[src/rtl/mul_div_unit.sv]
// Iterative MIPS multiply/divide unit with architectural HI/LO registers.
// Shift-add multiply and restoring divide on magnitudes, sign-corrected in a final cycle.
module mul_div_unit #(
  parameter int WIDTH = 32,
  parameter int ITER  = 32
) (
  input  logic             clk,
  input  logic             reset_n,
  input  logic             start,
  input  logic [1:0]       op,
  input  logic [WIDTH-1:0] src_a,
  input  logic [WIDTH-1:0] src_b,
  input  logic             hi_we,
  input  logic             lo_we,
  input  logic [WIDTH-1:0] wdata,
  output logic             busy,
  output logic             done,
  output logic             div_zero,
  output logic [WIDTH-1:0] hi,
  output logic [WIDTH-1:0] lo
);

  localparam int CW = $clog2(ITER);

  typedef enum logic [1:0] {
    ST_IDLE = 2'b00,
    ST_PREP = 2'b01,
    ST_ITER = 2'b10,
    ST_FIX  = 2'b11
  } state_t;

  state_t             state_r, state_s;
  logic [1:0]         op_r;
  logic [WIDTH-1:0]   a_r, b_r, opd_r, acc_hi_r, acc_lo_r, hi_r, lo_r;
  logic [CW-1:0]      cnt_r;
  logic               neg_q_r, neg_r_r, busy_r, done_r, div_zero_r;

  logic               is_div_s, is_signed_s, a_neg_s, b_neg_s, b_zero_s;
  logic [WIDTH-1:0]   a_mag_s, b_mag_s, hi_res_s, lo_res_s;
  logic [WIDTH:0]     mul_sum_s, div_diff_s;
  logic [2*WIDTH-1:0] prod_s;

  assign is_div_s    = op_r[1];
  assign is_signed_s = ~op_r[0];
  assign a_neg_s     = is_signed_s & a_r[WIDTH-1];
  assign b_neg_s     = is_signed_s & b_r[WIDTH-1];
  assign a_mag_s     = a_neg_s ? -a_r : a_r;
  assign b_mag_s     = b_neg_s ? -b_r : b_r;
  assign b_zero_s    = (b_r == {WIDTH{1'b0}});
  assign mul_sum_s   = {1'b0, acc_hi_r} + (acc_lo_r[0] ? {1'b0, opd_r} : {(WIDTH+1){1'b0}});
  assign div_diff_s  = {acc_hi_r, acc_lo_r[WIDTH-1]} - {1'b0, opd_r};
  assign prod_s      = {acc_hi_r, acc_lo_r};

  // Next-state logic for the operation sequencer.
  always_comb begin
    state_s = state_r;
    case (state_r)
      ST_IDLE: begin
        if (start) state_s = ST_PREP;
        else       state_s = ST_IDLE;
      end
      ST_PREP: state_s = ST_ITER;
      ST_ITER: begin
        if (cnt_r == {CW{1'b0}}) state_s = ST_FIX;
        else                     state_s = ST_ITER;
      end
      ST_FIX:  state_s = ST_IDLE;
      default: state_s = ST_IDLE;
    endcase
  end

  // Sign-corrected result; divide by zero returns all-ones quotient and the raw dividend.
  always_comb begin
    hi_res_s = {WIDTH{1'b0}};
    lo_res_s = {WIDTH{1'b0}};
    if (!is_div_s) begin
      if (neg_q_r) {hi_res_s, lo_res_s} = -prod_s;
      else         {hi_res_s, lo_res_s} = prod_s;
    end else if (b_zero_s) begin
      hi_res_s = a_r;
      lo_res_s = {WIDTH{1'b1}};
    end else begin
      hi_res_s = neg_r_r ? -acc_hi_r : acc_hi_r;
      lo_res_s = neg_q_r ? -acc_lo_r : acc_lo_r;
    end
  end

  // State register.
  always_ff @(posedge clk) begin
    if (!reset_n) state_r <= ST_IDLE;
    else          state_r <= state_s;
  end

  // Datapath, HI/LO and status registers.
  always_ff @(posedge clk) begin
    if (!reset_n) begin
      op_r       <= 2'b00;
      a_r        <= {WIDTH{1'b0}};
      b_r        <= {WIDTH{1'b0}};
      opd_r      <= {WIDTH{1'b0}};
      acc_hi_r   <= {WIDTH{1'b0}};
      acc_lo_r   <= {WIDTH{1'b0}};
      cnt_r      <= {CW{1'b0}};
      neg_q_r    <= 1'b0;
      neg_r_r    <= 1'b0;
      busy_r     <= 1'b0;
      done_r     <= 1'b0;
      div_zero_r <= 1'b0;
      hi_r       <= {WIDTH{1'b0}};
      lo_r       <= {WIDTH{1'b0}};
    end else begin
      done_r <= 1'b0;
      case (state_r)
        ST_IDLE: begin
          if (start) begin
            op_r       <= op;
            a_r        <= src_a;
            b_r        <= src_b;
            div_zero_r <= 1'b0;
            busy_r     <= 1'b1;
          end else begin
            if (hi_we) hi_r <= wdata;
            if (lo_we) lo_r <= wdata;
          end
        end
        ST_PREP: begin
          acc_hi_r <= {WIDTH{1'b0}};
          neg_q_r  <= a_neg_s ^ b_neg_s;
          neg_r_r  <= a_neg_s & is_div_s;
          cnt_r    <= CW'(ITER - 1);
          if (is_div_s) begin
            opd_r    <= b_mag_s;
            acc_lo_r <= a_mag_s;
          end else begin
            opd_r    <= a_mag_s;
            acc_lo_r <= b_mag_s;
          end
        end
        ST_ITER: begin
          cnt_r <= cnt_r - CW'(1);
          if (!is_div_s) begin
            acc_hi_r <= mul_sum_s[WIDTH:1];
            acc_lo_r <= {mul_sum_s[0], acc_lo_r[WIDTH-1:1]};
          end else begin
            if (!div_diff_s[WIDTH]) acc_hi_r <= div_diff_s[WIDTH-1:0];
            else                    acc_hi_r <= {acc_hi_r[WIDTH-2:0], acc_lo_r[WIDTH-1]};
            acc_lo_r <= {acc_lo_r[WIDTH-2:0], ~div_diff_s[WIDTH]};
          end
        end
        ST_FIX: begin
          hi_r       <= hi_res_s;
          lo_r       <= lo_res_s;
          done_r     <= 1'b1;
          busy_r     <= 1'b0;
          div_zero_r <= is_div_s & b_zero_s;
        end
        default: busy_r <= 1'b0;
      endcase
    end
  end

  assign busy     = busy_r;
  assign done     = done_r;
  assign div_zero = div_zero_r;
  assign hi       = hi_r;
  assign lo       = lo_r;

endmodule

[config.mk]
export PLATFORM = asap7
export DESIGN_NAME = mul_div_unit
export DESIGN_NICKNAME = d
export VERILOG_FILES = /design/src/rtl/mul_div_unit.sv
export SDC_FILE = /design/constraint.sdc
export NUM_CORES = 1
export LEC_CHECK = 0
export BUFFER_PORTS_ARGS = -buffer_cell BUFx2_ASAP7_75t_R
export CAP_MARGIN = 0
export CORE_MARGIN = 1.2
export CORE_UTILIZATION = 60
export CORNER = BC
export DETAILED_ROUTE_END_ITERATION = 16
export PLACE_DENSITY_LB_ADDON = 0.1
export SLEW_MARGIN = 30
export SYNTH_ARGS = -nofsm -noshare
export SYNTH_HDL_FRONTEND = slang
export SYNTH_SLANG_ARGS = --single-unit
[constraint.sdc]
# times in ps, capacitances in fF
create_clock -name clk -period 540 [get_ports clk]
set_input_delay 0 -clock clk [delete_from_list [all_inputs] [get_ports clk]]
set_output_delay 0 -clock clk [all_outputs]
set_load 2 [all_outputs]
# [Word-level counts from Yosys, hierarchy flattened]
# Cells that the tools add are included.
[word_totals] register_bits=238 inputBits=103 word_cells=79
[classes] addsub=8 n_eq_ne=7 mux=33 bitwise_logic=7 n_reduce_logical=9
[ops] op="$mux W32" count=20
[ops] op="$pmux W32 S2" count=4
[ops] op="$neg A32 Y32" count=4
[ops] op="$neg A64 Y64" count=1
[ops] op="$add A32 B32 Y33" count=1
[ops] op="$sub A33 B32 Y33" count=1
[ops] op="$logic_not A32 Y1" count=1
[ops] op="$pmux W5 S2" count=1
[ops] op="$ne A2 B2 Y1 const B" count=4
[ops] op="$pmux W2 S4" count=1
[ops] op="$reduce_and A3 Y1" count=2
[ops] op="$logic_not A5 Y1" count=1
[ops] op="$mux W1" count=5
[ops] op="$sub A5 B1 Y5 const B" count=1
[ops] op="$and A1 B1 Y1" count=4
[ops] op="$eq A2 B2 Y1 const B" count=2
[ops] op="$pmux W1 S2" count=2
[ops] op="$reduce_and A2 Y1" count=2
[ops] op="$reduce_bool A2 Y1" count=2
[ops] op="$eq A2 B1 Y1 const B" count=1
[ops] op="$logic_not A2 Y1" count=1
[ops] op="$not A1 Y1" count=2
[ops] op="$xor A1 B1 Y1" count=1

# [Depth between registers and ports, before layout]
# Gate-level depths: netlist (run 1).
[depth] word_depth=5 mapped_depth=18 mapped_depth_nobuf=12

# [Least setup slack after synthesis (run 1)]
# No wires, ideal clock.
[synth_timing] kind="register to register" start="register acc_lo_r[0]" end="register acc_hi_r[29]" setup_ps=15.2 arrival_ps=416.4 t_required_ps=524.8 setup_slack_ps=108.5 stages_incl_launch_ff=19 path_buffers=6 period_less_slack_ps=431.5 cell_sequence="DFFHQNx1 > BUFx3 > BUFx2 > BUFx2 > BUFx2 > BUFx2 > BUFx2 > OR2x2 > FAx1 > INVx1 > OA21x2 > OR3x1 > AO21x1 > AO211x2 > OAI21x1 > AO221x1 > XOR2x2 > AO32x1 > AO21x1"
[synth_between] elab_chain_cells=4
[synth_lines] item="from (decl)" line="34" source="logic [WIDTH-1:0] a_r, b_r, opd_r, acc_hi_r, acc_lo_r, hi_r, lo_r;"
[synth_lines] item="from (signal assigned)" line="102" source="acc_lo_r <= {WIDTH{1'b0}};"
[synth_lines] item="from (signal assigned)" line="133" source="acc_lo_r <= a_mag_s;"
[synth_lines] item="from (signal assigned)" line="136" source="acc_lo_r <= b_mag_s;"
[synth_lines] item="$mux W32" line="50" source="assign mul_sum_s = {1'b0, acc_hi_r} + (acc_lo_r[0] ? {1'b0, opd_r} : {(WIDTH+1){1'b0}});"
[synth_lines] item="$add A32 B32 Y33" line="50"
[synth_lines] item="$mux W32" line="141" source="if (!is_div_s) begin"
[synth_lines] item="$pmux W32 S2" line="113" source="case (state_r)"
[synth_lines] item="to (signal assigned)" line="142" source="acc_hi_r <= mul_sum_s[WIDTH:1];"
[synth_lines] item="to (signal assigned)" line="145" source="if (!div_diff_s[WIDTH]) acc_hi_r <= div_diff_s[WIDTH-1:0];"
[synth_lines] item="to (signal assigned)" line="146" source="else acc_hi_r <= {acc_hi_r[WIDTH-2:0], acc_lo_r[WIDTH-1]};"
[synth_lines] item="to (decl)" line="34"
# No other way between the ends.
# A chain may end at the register's enable or synchronous reset.

# [Final worst setup path (run 1)]
[layout_timing] start="register acc_hi_r[15]" end="register acc_hi_r[31]"
[layout_between] elab_chain_cells=4
[layout_lines] item="from (signal assigned)" line="101" source="acc_hi_r <= {WIDTH{1'b0}};"
[layout_lines] item="from (signal assigned)" line="127" source="acc_hi_r <= {WIDTH{1'b0}};"
[layout_lines] item="from (signal assigned)" line="142"
[layout_lines] item="$sub A33 B32 Y33" line="51" source="assign div_diff_s = {acc_hi_r, acc_lo_r[WIDTH-1]} - {1'b0, opd_r};"
[layout_lines] item="$mux W32" line="145"
[layout_lines] item="$mux W32 (*)" line="141"
[layout_lines] item="$pmux W32 S2 (*)" line="113"
# Every way passes the cells marked *; elsewhere a longest branch is shown, timed or not.

==> results of run 1 <==
-- state kept, by name, indices dropped and copies added (netlist names), 2 cells and up --
name	count
cnt_r	5
opd_r	32
op_r	2
acc_lo_r	32
a_r	32
state_r	2
hi	32
b_r	32
acc_hi_r	32
lo	32
-- cell usage after synthesis, types with 4 or more instances --
cell type / number
AO21x1: 317
OA211x2: 242
DFFHQNx1: 238
AND2x2: 234
NAND2x1: 219
BUFx2: 201
XNOR2x2: 200
INVx1: 173
NOR2x1: 121
AND3x1: 105
OA21x2: 85
OR3x1: 81
XOR2x2: 71
AND4x1: 56
OR2x2: 48
AO32x1: 36
MAJx2: 35
OAI21x1: 33
AO221x1: 31
AOI211x1: 31
BUFx3: 29
AOI21x1: 22
AO22x1: 19
OR4x1: 18
AOI22x1: 16
AND5x1: 15
AO211x2: 14
OAI22x1: 13
XNOR2x1: 11
BUFx6f: 10
AO222x2: 8
NAND3x1: 8
OA31x2: 8
OR5x1: 8
OA22x2: 7
AO31x2: 6
AND4x2: 4
-- cells by family after synthesis --
| logic type | after synthesis | share of synthesized area, % |
|---|---|---|
| xor gates and xnor gates | 282 | 13.6 |
| DFF | 238 | 20.8 |
| adders and majority gates | 37 | 1.50 |
| buffers and inverters | 420 | 8.08 |
| AOI/OAI and AO/OA | 897 | 30.6 |
| and+or+nand+nor | 931 | 25.5 |
-- layout make-up --
cell class / instances / area (sq um) / share of cell area [%]
clock buffers: 22 / 5.47 / 1.48
clock inverters: 3 / 0.277 / 0.0750
inverters: 175 / 7.70 / 2.09
multi-input cells: 2147 / 238 / 64.4
flip-flops and latches: 238 / 69.5 / 18.8
well taps: 172 / 5.02 / 1.36
repair buffers: 586 / 43.4 / 11.8
-- per-layer routing --
layer  up-vias  wire [microns]  part of all wire (%)  track usage, %
M1       10600               -                     -               -
M2       16100            3550                    34            41.0
M3        2841            4990                    48            35.6
M4         224            1530                    15            5.23
M5          10             279                   2.7            3.10
M6           0              10                 0.096               0
M7           -               0                     0               0
-- worst register-to-register path: cells and delay by family, from the launching register on --
kind | cells | stage delay (ps)
compound gates | 6 | 131
flops | 1 | 83
buf+inv | 1 | 45
simple gates | 3 | 140
-- cell usage in the layout (no fill, tap or decap), types with 11 or more instances in the layout --
cell and count:
NOR2x1 121, AO22x1 19, MAJx2 35, XOR2x2 71
OA21x2 85, INVx1 172, AND2x2 234, XNOR2x1 11
BUFx2 562, AOI21x1 22, OR3x1 81, AO211x2 14
OAI21x1 33, OA211x2 242, NAND2x1 219, AO221x1 31
DFFHQNx1 235, AO32x1 36, AOI211x1 31, AOI22x1 16
OAI22x1 13, AND4x1 56, OR2x2 47, OR4x1 18
AND3x1 105, AND5x1 15, AO21x1 317, BUFx3 20
BUFx16f 12, XNOR2x2 200
-- through the flow --
| step | utilization (%) | cells | total power, uW | setup WS [ps] |
|---|---|---|---|---|
| finish | 67.5 | 3343 | 2730 | 127 |
| detailed placement | 61.2 | 2923 | 2100 | 139 |
| global route | 67.5 | 3343 | 2770 | 117 |
| global placement | 61.2 | 2923 | 2090 | 144 |
| CTS | 67.5 | 3341 | 2690 | 139 |
| floorplan | - | 2805 | 1940 | 108 |
-- power by group --
part           switching (uW)  internal (uW)  total, uW
combinational             597            686       1280
sequential                144            762        906
clock                     259            281        540
total                    1000           1730       2730
-- how the worst max path moves through the flow --
stage / startpoint / to / slack (ps) / cells after the start
detailed placement: acc_lo_r[0]$_SDFFE_PN0P_ / acc_hi_r[28]$_SDFFE_PN0P_ / 139 / 11
CTS: acc_lo_r[0]$_SDFFE_PN0P_ / acc_hi_r[29]$_SDFFE_PN0P_ / 139 / 11
global route: acc_lo_r[0]$_SDFFE_PN0P_ / acc_hi_r[29]$_SDFFE_PN0P_ / 117 / 11
finish: acc_hi_r[15]$_SDFFE_PN0P_ / acc_hi_r[31]$_SDFFE_PN0P_ / 127 / 10
floorplan: acc_lo_r[0]$_SDFFE_PN0P_ / acc_hi_r[29]$_SDFFE_PN0P_ / 108 / 18
global placement: acc_lo_r[0]$_SDFFE_PN0P_ / acc_hi_r[28]$_SDFFE_PN0P_ / 144 / 11
==> run metrics, run 1 <==
largest net degree at the start of global routing=152; DIE AREA=676 sq um; setup violators final=0; CP Cell Sequence=INVx1 > OA211x2 > OA21x2 > OA21x2 > OAI21x1 > AND4x2 > OR2x2 > AOI211x1 > OR4x1 > OAI21x1; Final Hold Vio Count=0; RR Endpoint=acc_hi_r[31]$_SDFFE_PN0P_; post-synthesis area per instance=0.119 sq um; peak supply drop=3.26 mV; Max Slew Vio Count=0; Hold Crit Start=src_a[28]; Die Height=26.0 microns; CTS Buf Count=15; Max transition margin=29.1%; top cells by area, synth=DFFHQNx1, XNOR2x2, OA211x2; MaxCap Viol Count=0; routed vias=29800; critical path data arrival time=465 ps; fin crit share=76.6%; GP Congestion=0.641; Via-to-Cell Ratio=8.92; Routed WL=10.4 mm; Critical Path Sink Type=register; #FFs+latches synth=238; unrepaired setup endpoints after global routing=false; FP Rows=86; share of the synthesized area in the top cell type=20.8%; Worst Path Buf+Inv=1; CP max-delay cell=DFFHQNx1; Residual DRC=0; dpl cell area=334 sq um; Tmin final=413 ps; synthesized instance count=2805; DRT iter0 DRCs=884; CP max stage delay=83 ps; Top FF cell, synth=DFFHQNx1; post-synth net total=2910; clock tree buffer depth=3; fin nets=3268; status=finished clean; maximum fanout along the worst path=18; Clock Latency Late Sink=67 ps; die width=26.0 microns; reg2reg start=acc_hi_r[15]$_SDFFE_PN0P_; Worst Hold Path EP=a_r[28]$_SDFFE_PN0P_; hold path depth=6; H-tree Lvls=1; GR Overflow Total=0; Slew @ Worst Pin=227 ps; Layout area overhead=10.5%; CTS root buf=BUFx8; CP startpoint kind=register; fmax=2420 MHz; P per Cell Area=7390 nW/um^2; # Post-CTS Setup Buffers=0; clock sink total=238; Inserted Diodes=0; kind of critical path=reg2reg; IO buf count=169; Leakage=0.262 uW; Reg clk slew, reported paths=17 ps; share of cells above drive strength 1=50.4%; Worst Path Required=592 ps; worst reg2reg setup slack=127 ps; Synthesis Warnings=1; Fill cells=2781; critical path's top delay family=simple AND/OR/NAND/NOR gates; top cell type by total area after synthesis=DFFHQNx1; routed len/inst=3.10 microns; setup_tns=0 ps; Post-DRT Antenna Nets=0; post-route clock skew=7.53 ps; synthesized area=334 sq um; Starting Density=61.1%; IO Pins=170; vias in the first global route=25400; Synth async-reset ratio=0%; Seq/Total Area, Yosys=20.8%; total global-route track usage=17.5%; hold slack=0.943 ps; cts repair resizes=0; CTS tree=done; reg2reg path depth=10; Initial DRT Pass Iterations=5; Final Cell Area=369 sq um; number of distinct library cells after synthesis=53; first-pass GRT wire length=14.9 mm; core area=547 sq um; hold buffer count at cts=393; worst hold path type=in2reg; half-perimeter wire length after placement=7.23 mm
Power figures use the tool's default switching activity.
==> inputs of run 2 (changes only) <==
--- a/config.mk
+++ b/config.mk
@@ -8,7 +8,7 @@
 export BUFFER_PORTS_ARGS = -buffer_cell BUFx2_ASAP7_75t_R
 export CAP_MARGIN = 0
 export CORE_MARGIN = 1.2
-export CORE_UTILIZATION = 60
+export CORE_UTILIZATION = 56
 export CORNER = BC
 export DETAILED_ROUTE_END_ITERATION = 16
 export PLACE_DENSITY_LB_ADDON = 0.1
==> constraint.sdc (replaced) <==
# times in ps, capacitances in fF
create_clock -name clk -period 331 [get_ports clk]
set_input_delay 0 -clock clk [delete_from_list [all_inputs] [get_ports clk]]
set_output_delay 0 -clock clk [all_outputs]
set_load 2 [all_outputs]
==> run 2 against run 1 <==
  * Die area rose by 6.5%
  * Clock-buffer cell count decreased by 1
  * First-iteration DRC count shrank 3.6%
  * Clock power up 69%
  * Via count rose by 2.4%
  * Worst hold slack improved by 0.86 ps
  * Sequential power up 50%
  * Critical path type unchanged
==> run metrics, run 2 (synthesis gave the netlist of run 1 again) <==
status=finished clean; Final Cell Area=390 sq um (+5.6%); CP Cell Sequence=BUFx6f > BUFx6f > NOR2x1 > XNOR2x2 > AND4x1 > AOI211x1 > OA31x2 > OA211x2 > OA21x2 > XNOR2x2 > NAND2x1 > AO32x1; Crit. path cell count=12 (+2); dpl cells=3145 (+7.6%); half-perimeter wire length after placement=7.81 mm (+8.0%); post-route clock skew=6.33 ps (-1.20 ps); Worst setup startpoint=acc_lo_r[0]$_SDFFE_PN0P_; fin crit share=99.4% (+23 points); multi-input logic area=238 sq um (about the same); fin nets=3487 (+6.7%); clock tree buffer depth=3 (unchanged); peak supply drop=4.77 mV (+46%); CP startpoint kind=register; Post-DRT Antenna Nets=0 (unchanged); Starting Density=57.1% (-4.0 points); Die Height=26.8 microns (+3.2%); Slew @ Worst Pin=197 ps (-30.2 ps); IO buf count=169 (unchanged); Post-Layout Cell Count=3567 (+6.7%); Critical Path Sink Type=register; maximum fanout along the worst path=21 (+3); reg2reg start=acc_lo_r[0]$_SDFFE_PN0P_; register area=69.5 sq um (unchanged); reg2reg path depth=12 (+2); CTS Buf Count=15 (unchanged); total global-route track usage=16.9% (-0.61 points); MaxCap Viol Count=0 (unchanged); Inserted Diodes=0 (unchanged); IO Pins=170 (unchanged); Worst Path Required=387 ps (-205 ps); CP max-delay cell=DFFHQNx2; die width=26.8 microns (+3.2%); P per Cell Area=11800 nW/um^2 (+60%); Max Slew Vio Count=0 (unchanged); CTS root buf=BUFx8; GP Congestion=0.659 (+2.8%); GR Overflow Total=0 (unchanged); DIE AREA=720 sq um (+6.5%); share of cells above drive strength 1=53.7% (+3.3 points); Leakage=0.290 uW (+11%); Layout area overhead=16.6%; unrepaired setup endpoints after global routing=true; commonest non-fill, non-tap cell in the layout=BUFx2; first-pass GRT wire length=15.5 mm (+4.0%); CP max stage delay=47 ps (-36 ps); routed len/inst=2.99 microns (-3.6%); critical path data arrival time=385 ps (-80 ps); worst reg2reg setup slack=2 ps (-125 ps); largest net degree at the start of global routing=75 (-51%); Worst Path Buf+Inv=2 (+1); Via-to-Cell Ratio=8.55 (-4.1%); vias in the first global route=26700 (+5.1%); dpl cell area=354 sq um (+6.0%); Max transition margin=38.6% (+9.4 points); FP Rows=89 (+3.5%); H-tree Lvls=1 (unchanged); Residual DRC=0 (unchanged); fmax=3040 MHz (+26%); Final Hold Vio Count=0 (unchanged); crit path capture=acc_hi_r[24]$_SDFFE_PN0P_; Tmin final=329 ps (-84.4 ps); worst hold path type=in2reg; DRT iter0 DRCs=852 (-3.6%); setup violators final=0 (unchanged); CTS tree=done; clock sink total=238 (unchanged); kind of critical path=reg2reg; most frequent cells in the layout=BUFx2, AO21x1, OA211x2, DFFHQNx1, AND2x2; critical path's top delay family=compound AO/OA/AOI/OAI gates; routed vias=30500 (+2.4%); Initial DRT Pass Iterations=5 (unchanged); core area=585 sq um (+7.0%); Clock Latency Late Sink=67 ps (about the same); Fill cells=3043 (+9.4%); RR Endpoint=acc_hi_r[24]$_SDFFE_PN0P_; Reg clk slew, reported paths=16 ps (about the same); Routed WL=10.7 mm (+2.9%)
==> run 2: power by group <==
group | switching [uW] | internal, uW | leakage (uW)
Sequential | 114 | 1240 | 0.0389
Combinational | 1130 | 1220 | 0.245
Clock | 424 | 491 | 0.00587
Total | 1670 | 2950 | 0.290
==> run 2: what timing repair did <==
item,4_1_cts,5_1_grt
gates resized for setup,0,6
endpoints found under the setup margin,0,10
endpoints found under the hold margin,162,0
setup buffers,0,1
hold buffers,397,0
==> run 2: metrics by stage <==
step | utilization (%) | hold slack, ps | setup TNS, ps | worst slack, ps | total power [uW]
floorplan | - | 11.1 | -314 | -41.8 | 3180
global placement | 60.6 | 22.4 | 0 | 5.94 | 3540
detailed placement | 60.6 | 22.5 | 0 | 3.81 | 3550
CTS | 66.5 | 0.0130 | 0 | 3.51 | 4560
global route | 66.6 | 0.0417 | -0.408 | -0.262 | 4700
finish | 66.6 | 1.80 | 0 | 2.04 | 4620
==> run 2: final cells by class <==
type | count | share of cell area, %
clock buffer | 21 | 1.46
clock inverter | 3 | 0.0748
inverter | 175 | 1.98
multi-input combinational | 2147 | 61.0
sequential | 238 | 17.8
tap | 178 | 1.33
timing repair buffer | 805 | 16.3
==> run 2: tightest hold or removal path, cell delays in order <==
cell and delay [ps]:
BUFx2 11, BUFx2 12, BUFx2 12, BUFx2 12, OA211x2 20, BUFx2 13
==> run 2: worst min path at each step <==
| stage | start | end | slack [ps] | cells after the start |
|---|---|---|---|---|
| finish | src_b[20] | b_r[20]$_SDFFE_PN0P_ | 2 | 6 |
| detailed placement | src_b[30] | b_r[30]$_SDFFE_PN0P_ | 22 | 2 |
| floorplan | src_a[0] | a_r[0]$_SDFFE_PN0P_ | 11 | 1 |
| CTS | src_b[17] | b_r[17]$_SDFFE_PN0P_ | 0.01 | 6 |
| global route | wdata[30] | lo[30]$_SDFFE_PN0P_ | 0.04 | 5 |
| global placement | src_b[30] | b_r[30]$_SDFFE_PN0P_ | 22 | 2 |
==> run 2: metal layers <==
metal	track usage (%)	share of wire (%)	wire [microns]	vias to the layer above
M2	39.2	35	3690	16600
M7	0.185	0.12	13	-
M3	34.3	48	5130	2613
M5	2.95	2.7	290	8
M6	0.00851	0.047	5	2
M1	-	-	-	11000
M4	5.33	14	1540	238
==> inputs of run 3 (changes only) <==
--- a/config.mk
+++ b/config.mk
@@ -5,10 +5,11 @@
 export SDC_FILE = /design/constraint.sdc
 export NUM_CORES = 1
 export LEC_CHECK = 0
+export ABC_AREA = 1
 export BUFFER_PORTS_ARGS = -buffer_cell BUFx2_ASAP7_75t_R
 export CAP_MARGIN = 0
 export CORE_MARGIN = 1.2
-export CORE_UTILIZATION = 56
+export CORE_UTILIZATION = 57
 export CORNER = BC
 export DETAILED_ROUTE_END_ITERATION = 16
 export PLACE_DENSITY_LB_ADDON = 0.1
==> run 3 against run 2 <==
  * Clock skew increased by 0.23 ps
  * Maximum frequency increased by 2.4%
  * Register-to-register slack better by 8 ps
  * Synthesized cell count increased by 21%
  * Cell area is 11% higher
  * Sequential cell count unchanged
  * Sequential share of layout area shrank 1.7 points
  * Critical path type unchanged
  * Critical endpoint is now acc_hi_r[28]$_SDFFE_PN0P_
==> run metrics, run 3 <==
share of cells above drive strength 1=37.9% (-16 points); Clock Latency Late Sink=69 ps (+2 ps); clock tree buffer depth=3 (unchanged); post-route clock skew=6.55 ps (+0.226 ps); CP startpoint kind=register; worst reg2reg setup slack=10 ps (+8 ps); kind of critical path=reg2reg; Slew @ Worst Pin=194 ps (-2.31 ps); CP max-delay cell=DFFHQNx1; post-synth net total=3489 (+20%); DIE AREA=783 sq um (+8.8%); vias in the first global route=29600 (+11%); Post-synth top cells=NAND2x1, INVx1, AOI21x1, NOR2x1, OAI21x1; routed len/inst=2.87 microns (-3.9%); fin nets=4099 (+18%); reg2reg start=acc_lo_r[0]$_SDFFE_PN0P_; MaxCap Viol Count=0 (unchanged); GP Congestion=0.669 (+1.5%); setup_tns=0 ps (unchanged); Total Power=5240 uW (+14%); Top FF cell, synth=DFFHQNx1; main combinational cell family by area after synthesis=compound AO/OA/AOI/OAI gates; unrepaired setup endpoints after global routing=false; core area=648 sq um (+11%); maximum fanout along the worst path=14 (-33%); Starting Density=57.6% (+0.46 points); Synth async-reset ratio=0% (unchanged); CP max stage delay=41 ps (-6 ps); peak supply drop=5.28 mV (+11%); crit path capture=acc_hi_r[28]$_SDFFE_PN0P_; XOR/XNOR Fraction of Synth Area=8.04% (-5.5 points); top-count cell post-synth=NAND2x1; P per Cell Area=12200 nW/um^2 (+2.7%); synthesized instance count=3384 (+21%); Worst Path Buf+Inv=3 (+1); DRT iter0 DRCs=669 (-21%); top cells by area, synth=DFFHQNx1, AOI21x1, NAND2x1; status=finished clean; share of the synthesized area in the top cell type=18.6% (-2.2 points); Most common cell on crit path=NOR2x1; RR Endpoint=acc_hi_r[28]$_SDFFE_PN0P_; CP Cell Sequence=BUFx6f > INVx2 > BUFx3 > AND3x1 > NOR2x1 > NAND2x1 > OA21x2 > OAI21x1 > NOR2x1 > AOI21x1 > AND2x2 > NOR2x1 > OAI21x1 > AOI21x1; Max transition margin=39.3% (+0.72 points); CTS tree=done; top cell type by total area after synthesis=DFFHQNx1; Crit. path cell count=14 (+2); reg2reg path depth=14 (+2); critical path's top delay family=simple AND/OR/NAND/NOR gates; total global-route track usage=18.1% (+1.2 points); IO Pins=170 (unchanged); Final Hold Vio Count=0 (unchanged); H-tree Lvls=1 (unchanged); Layout area overhead=15.4%; post-layout util=66.4% (-0.15 points); number of distinct library cells after synthesis=43 (-19%); worst hold path type=in2reg; Worst setup startpoint=acc_lo_r[0]$_SDFFE_PN0P_; Simple-Gate Fraction of Synth Area=28.4% (+2.9 points); Max Slew Vio Count=0 (unchanged); most frequent cells in the layout=BUFx2, NAND2x1, INVx1, AOI21x1, NOR2x1; largest net degree at the start of global routing=70 (-6.7%); Via-to-Cell Ratio=7.79 (-8.9%); Compound-Gate Fraction of Synth Area=35.1% (+4.5 points); cts repair resizes=0 (unchanged); Tmin final=321 ps (-7.71 ps); CTS root buf=BUFx8; Adder-Cell Fraction of Synth Area=0.109% (-1.4 points); critical path data arrival time=374 ps (-10 ps); fin crit share=97.1% (-2.3 points); #FFs+latches synth=238 (unchanged); Inserted Diodes=0 (unchanged); commonest non-fill, non-tap cell in the layout=BUFx2; Residual DRC=0 (unchanged); fmax=3110 MHz (+2.4%); CTS Buf Count=16 (+1); IO buf count=169 (unchanged); post-synthesis area per instance=0.110 sq um (-7.4%); GR Overflow Total=0 (unchanged); Die Height=28.0 microns (+4.3%); routed vias=33000 (+8.2%); Initial DRT Pass Iterations=4 (-1); first-pass GRT wire length=17.6 mm (+14%); Seq/Total Area, Yosys=18.6% (-2.2 points); Critical Path Sink Type=register; Leakage=0.302 uW (+4.3%); Synthesis Warnings=1 (unchanged); Post-DRT Antenna Nets=0 (unchanged); Routed WL=12.2 mm (+14%); FP Rows=94 (+5.6%); Reg clk slew, reported paths=13 ps (-3 ps); die width=28.0 microns (+4.3%); Worst Path Required=384 ps (-3 ps); half-perimeter wire length after placement=9.56 mm (+22%); synthesized area=373 sq um (+12%); clock sink total=238 (unchanged); setup violators final=0 (unchanged)
[run 3: stage by stage]
stage | hold slack (ps) | worst slack (ps) | std cells | cell area, sq um
detailed placement | 17.1 | 24.3 | 3737 | 390
finish | 2.16 | 9.75 | 4240 | 431
CTS | 0.0634 | 24.0 | 4240 | 431
global route | 2.06 | 5.46 | 4240 | 431
floorplan | 4.55 | 40.4 | 3384 | 373
global placement | 17.1 | 25.9 | 3737 | 390
[run 3: area by class of cell]
cell class | count | area (sq um)
Sequential cell | 238 | 69.4
Multi-Input combinational cell | 2518 | 267
Clock inverter | 4 | 0.408
Fill cell | 3413 | 218
Clock buffer | 24 | 5.85
Tap cell | 236 | 6.88
Inverter | 421 | 19.0
Timing Repair Buffer | 799 | 61.7
[run 3: layer usage]
metal,up-vias,track usage (%),wire length [microns]
M5,6,4.18,451
M7,-,0,0
M6,0,0,4
M2,17900,39.8,4060
M3,2633,36.7,5850
M4,226,7.11,1820
M1,12300,-,-
[run 3: kinds of logic (layout without fill, tap and decap cells)]
logic type / Yosys count / count (layout)
AOI/OAI and AO/OA: 1207 / 1207
xor gates and xnor gates: 187 / 187
adders and majority gates: 2 / 2
buffers and inverters: 628 / 1248
DFF: 238 / 238
and+or+nand+nor: 1122 / 1122
[run 3: worst min-delay path by stage]
| stage | startpoint | cells after the start | to | slack, ps |
|---|---|---|---|---|
| 2_1_floorplan | wdata[30] | 2 | hi[30]$_SDFFE_PN0P_ | 5 |
| 3_3_place_gp | src_a[20] | 2 | a_r[20]$_SDFFE_PN0P_ | 17 |
| 3_5_place_dp | src_b[21] | 2 | b_r[21]$_SDFFE_PN0P_ | 17 |
| 4_1_cts | wdata[30] | 7 | lo[30]$_SDFFE_PN0P_ | 0.06 |
| 5_1_grt | wdata[17] | 6 | lo[17]$_SDFFE_PN0P_ | 2 |
| 6_report | wdata[17] | 6 | lo[17]$_SDFFE_PN0P_ | 2 |
[run 3: where the power goes]
group / internal [uW] / switching, uW / leakage, uW
registers: 1240 / 140 / 0.0388
clock network: 496 / 440 / 0.00602
logic: 1220 / 1700 / 0.258
total: 2960 / 2280 / 0.302
[run 3: worst min-delay path, stage by stage]
cell,delay [ps]
BUFx2,10
BUFx2,12
BUFx2,13
AO21x1,15
AO21x1,14
OA21x2,17
[run 3: timing repair]
action | 4_1_cts | 5_1_grt
setup buffers | 0 | 0
endpoints found under the hold margin | 138 | 0
hold buffers | 475 | 0
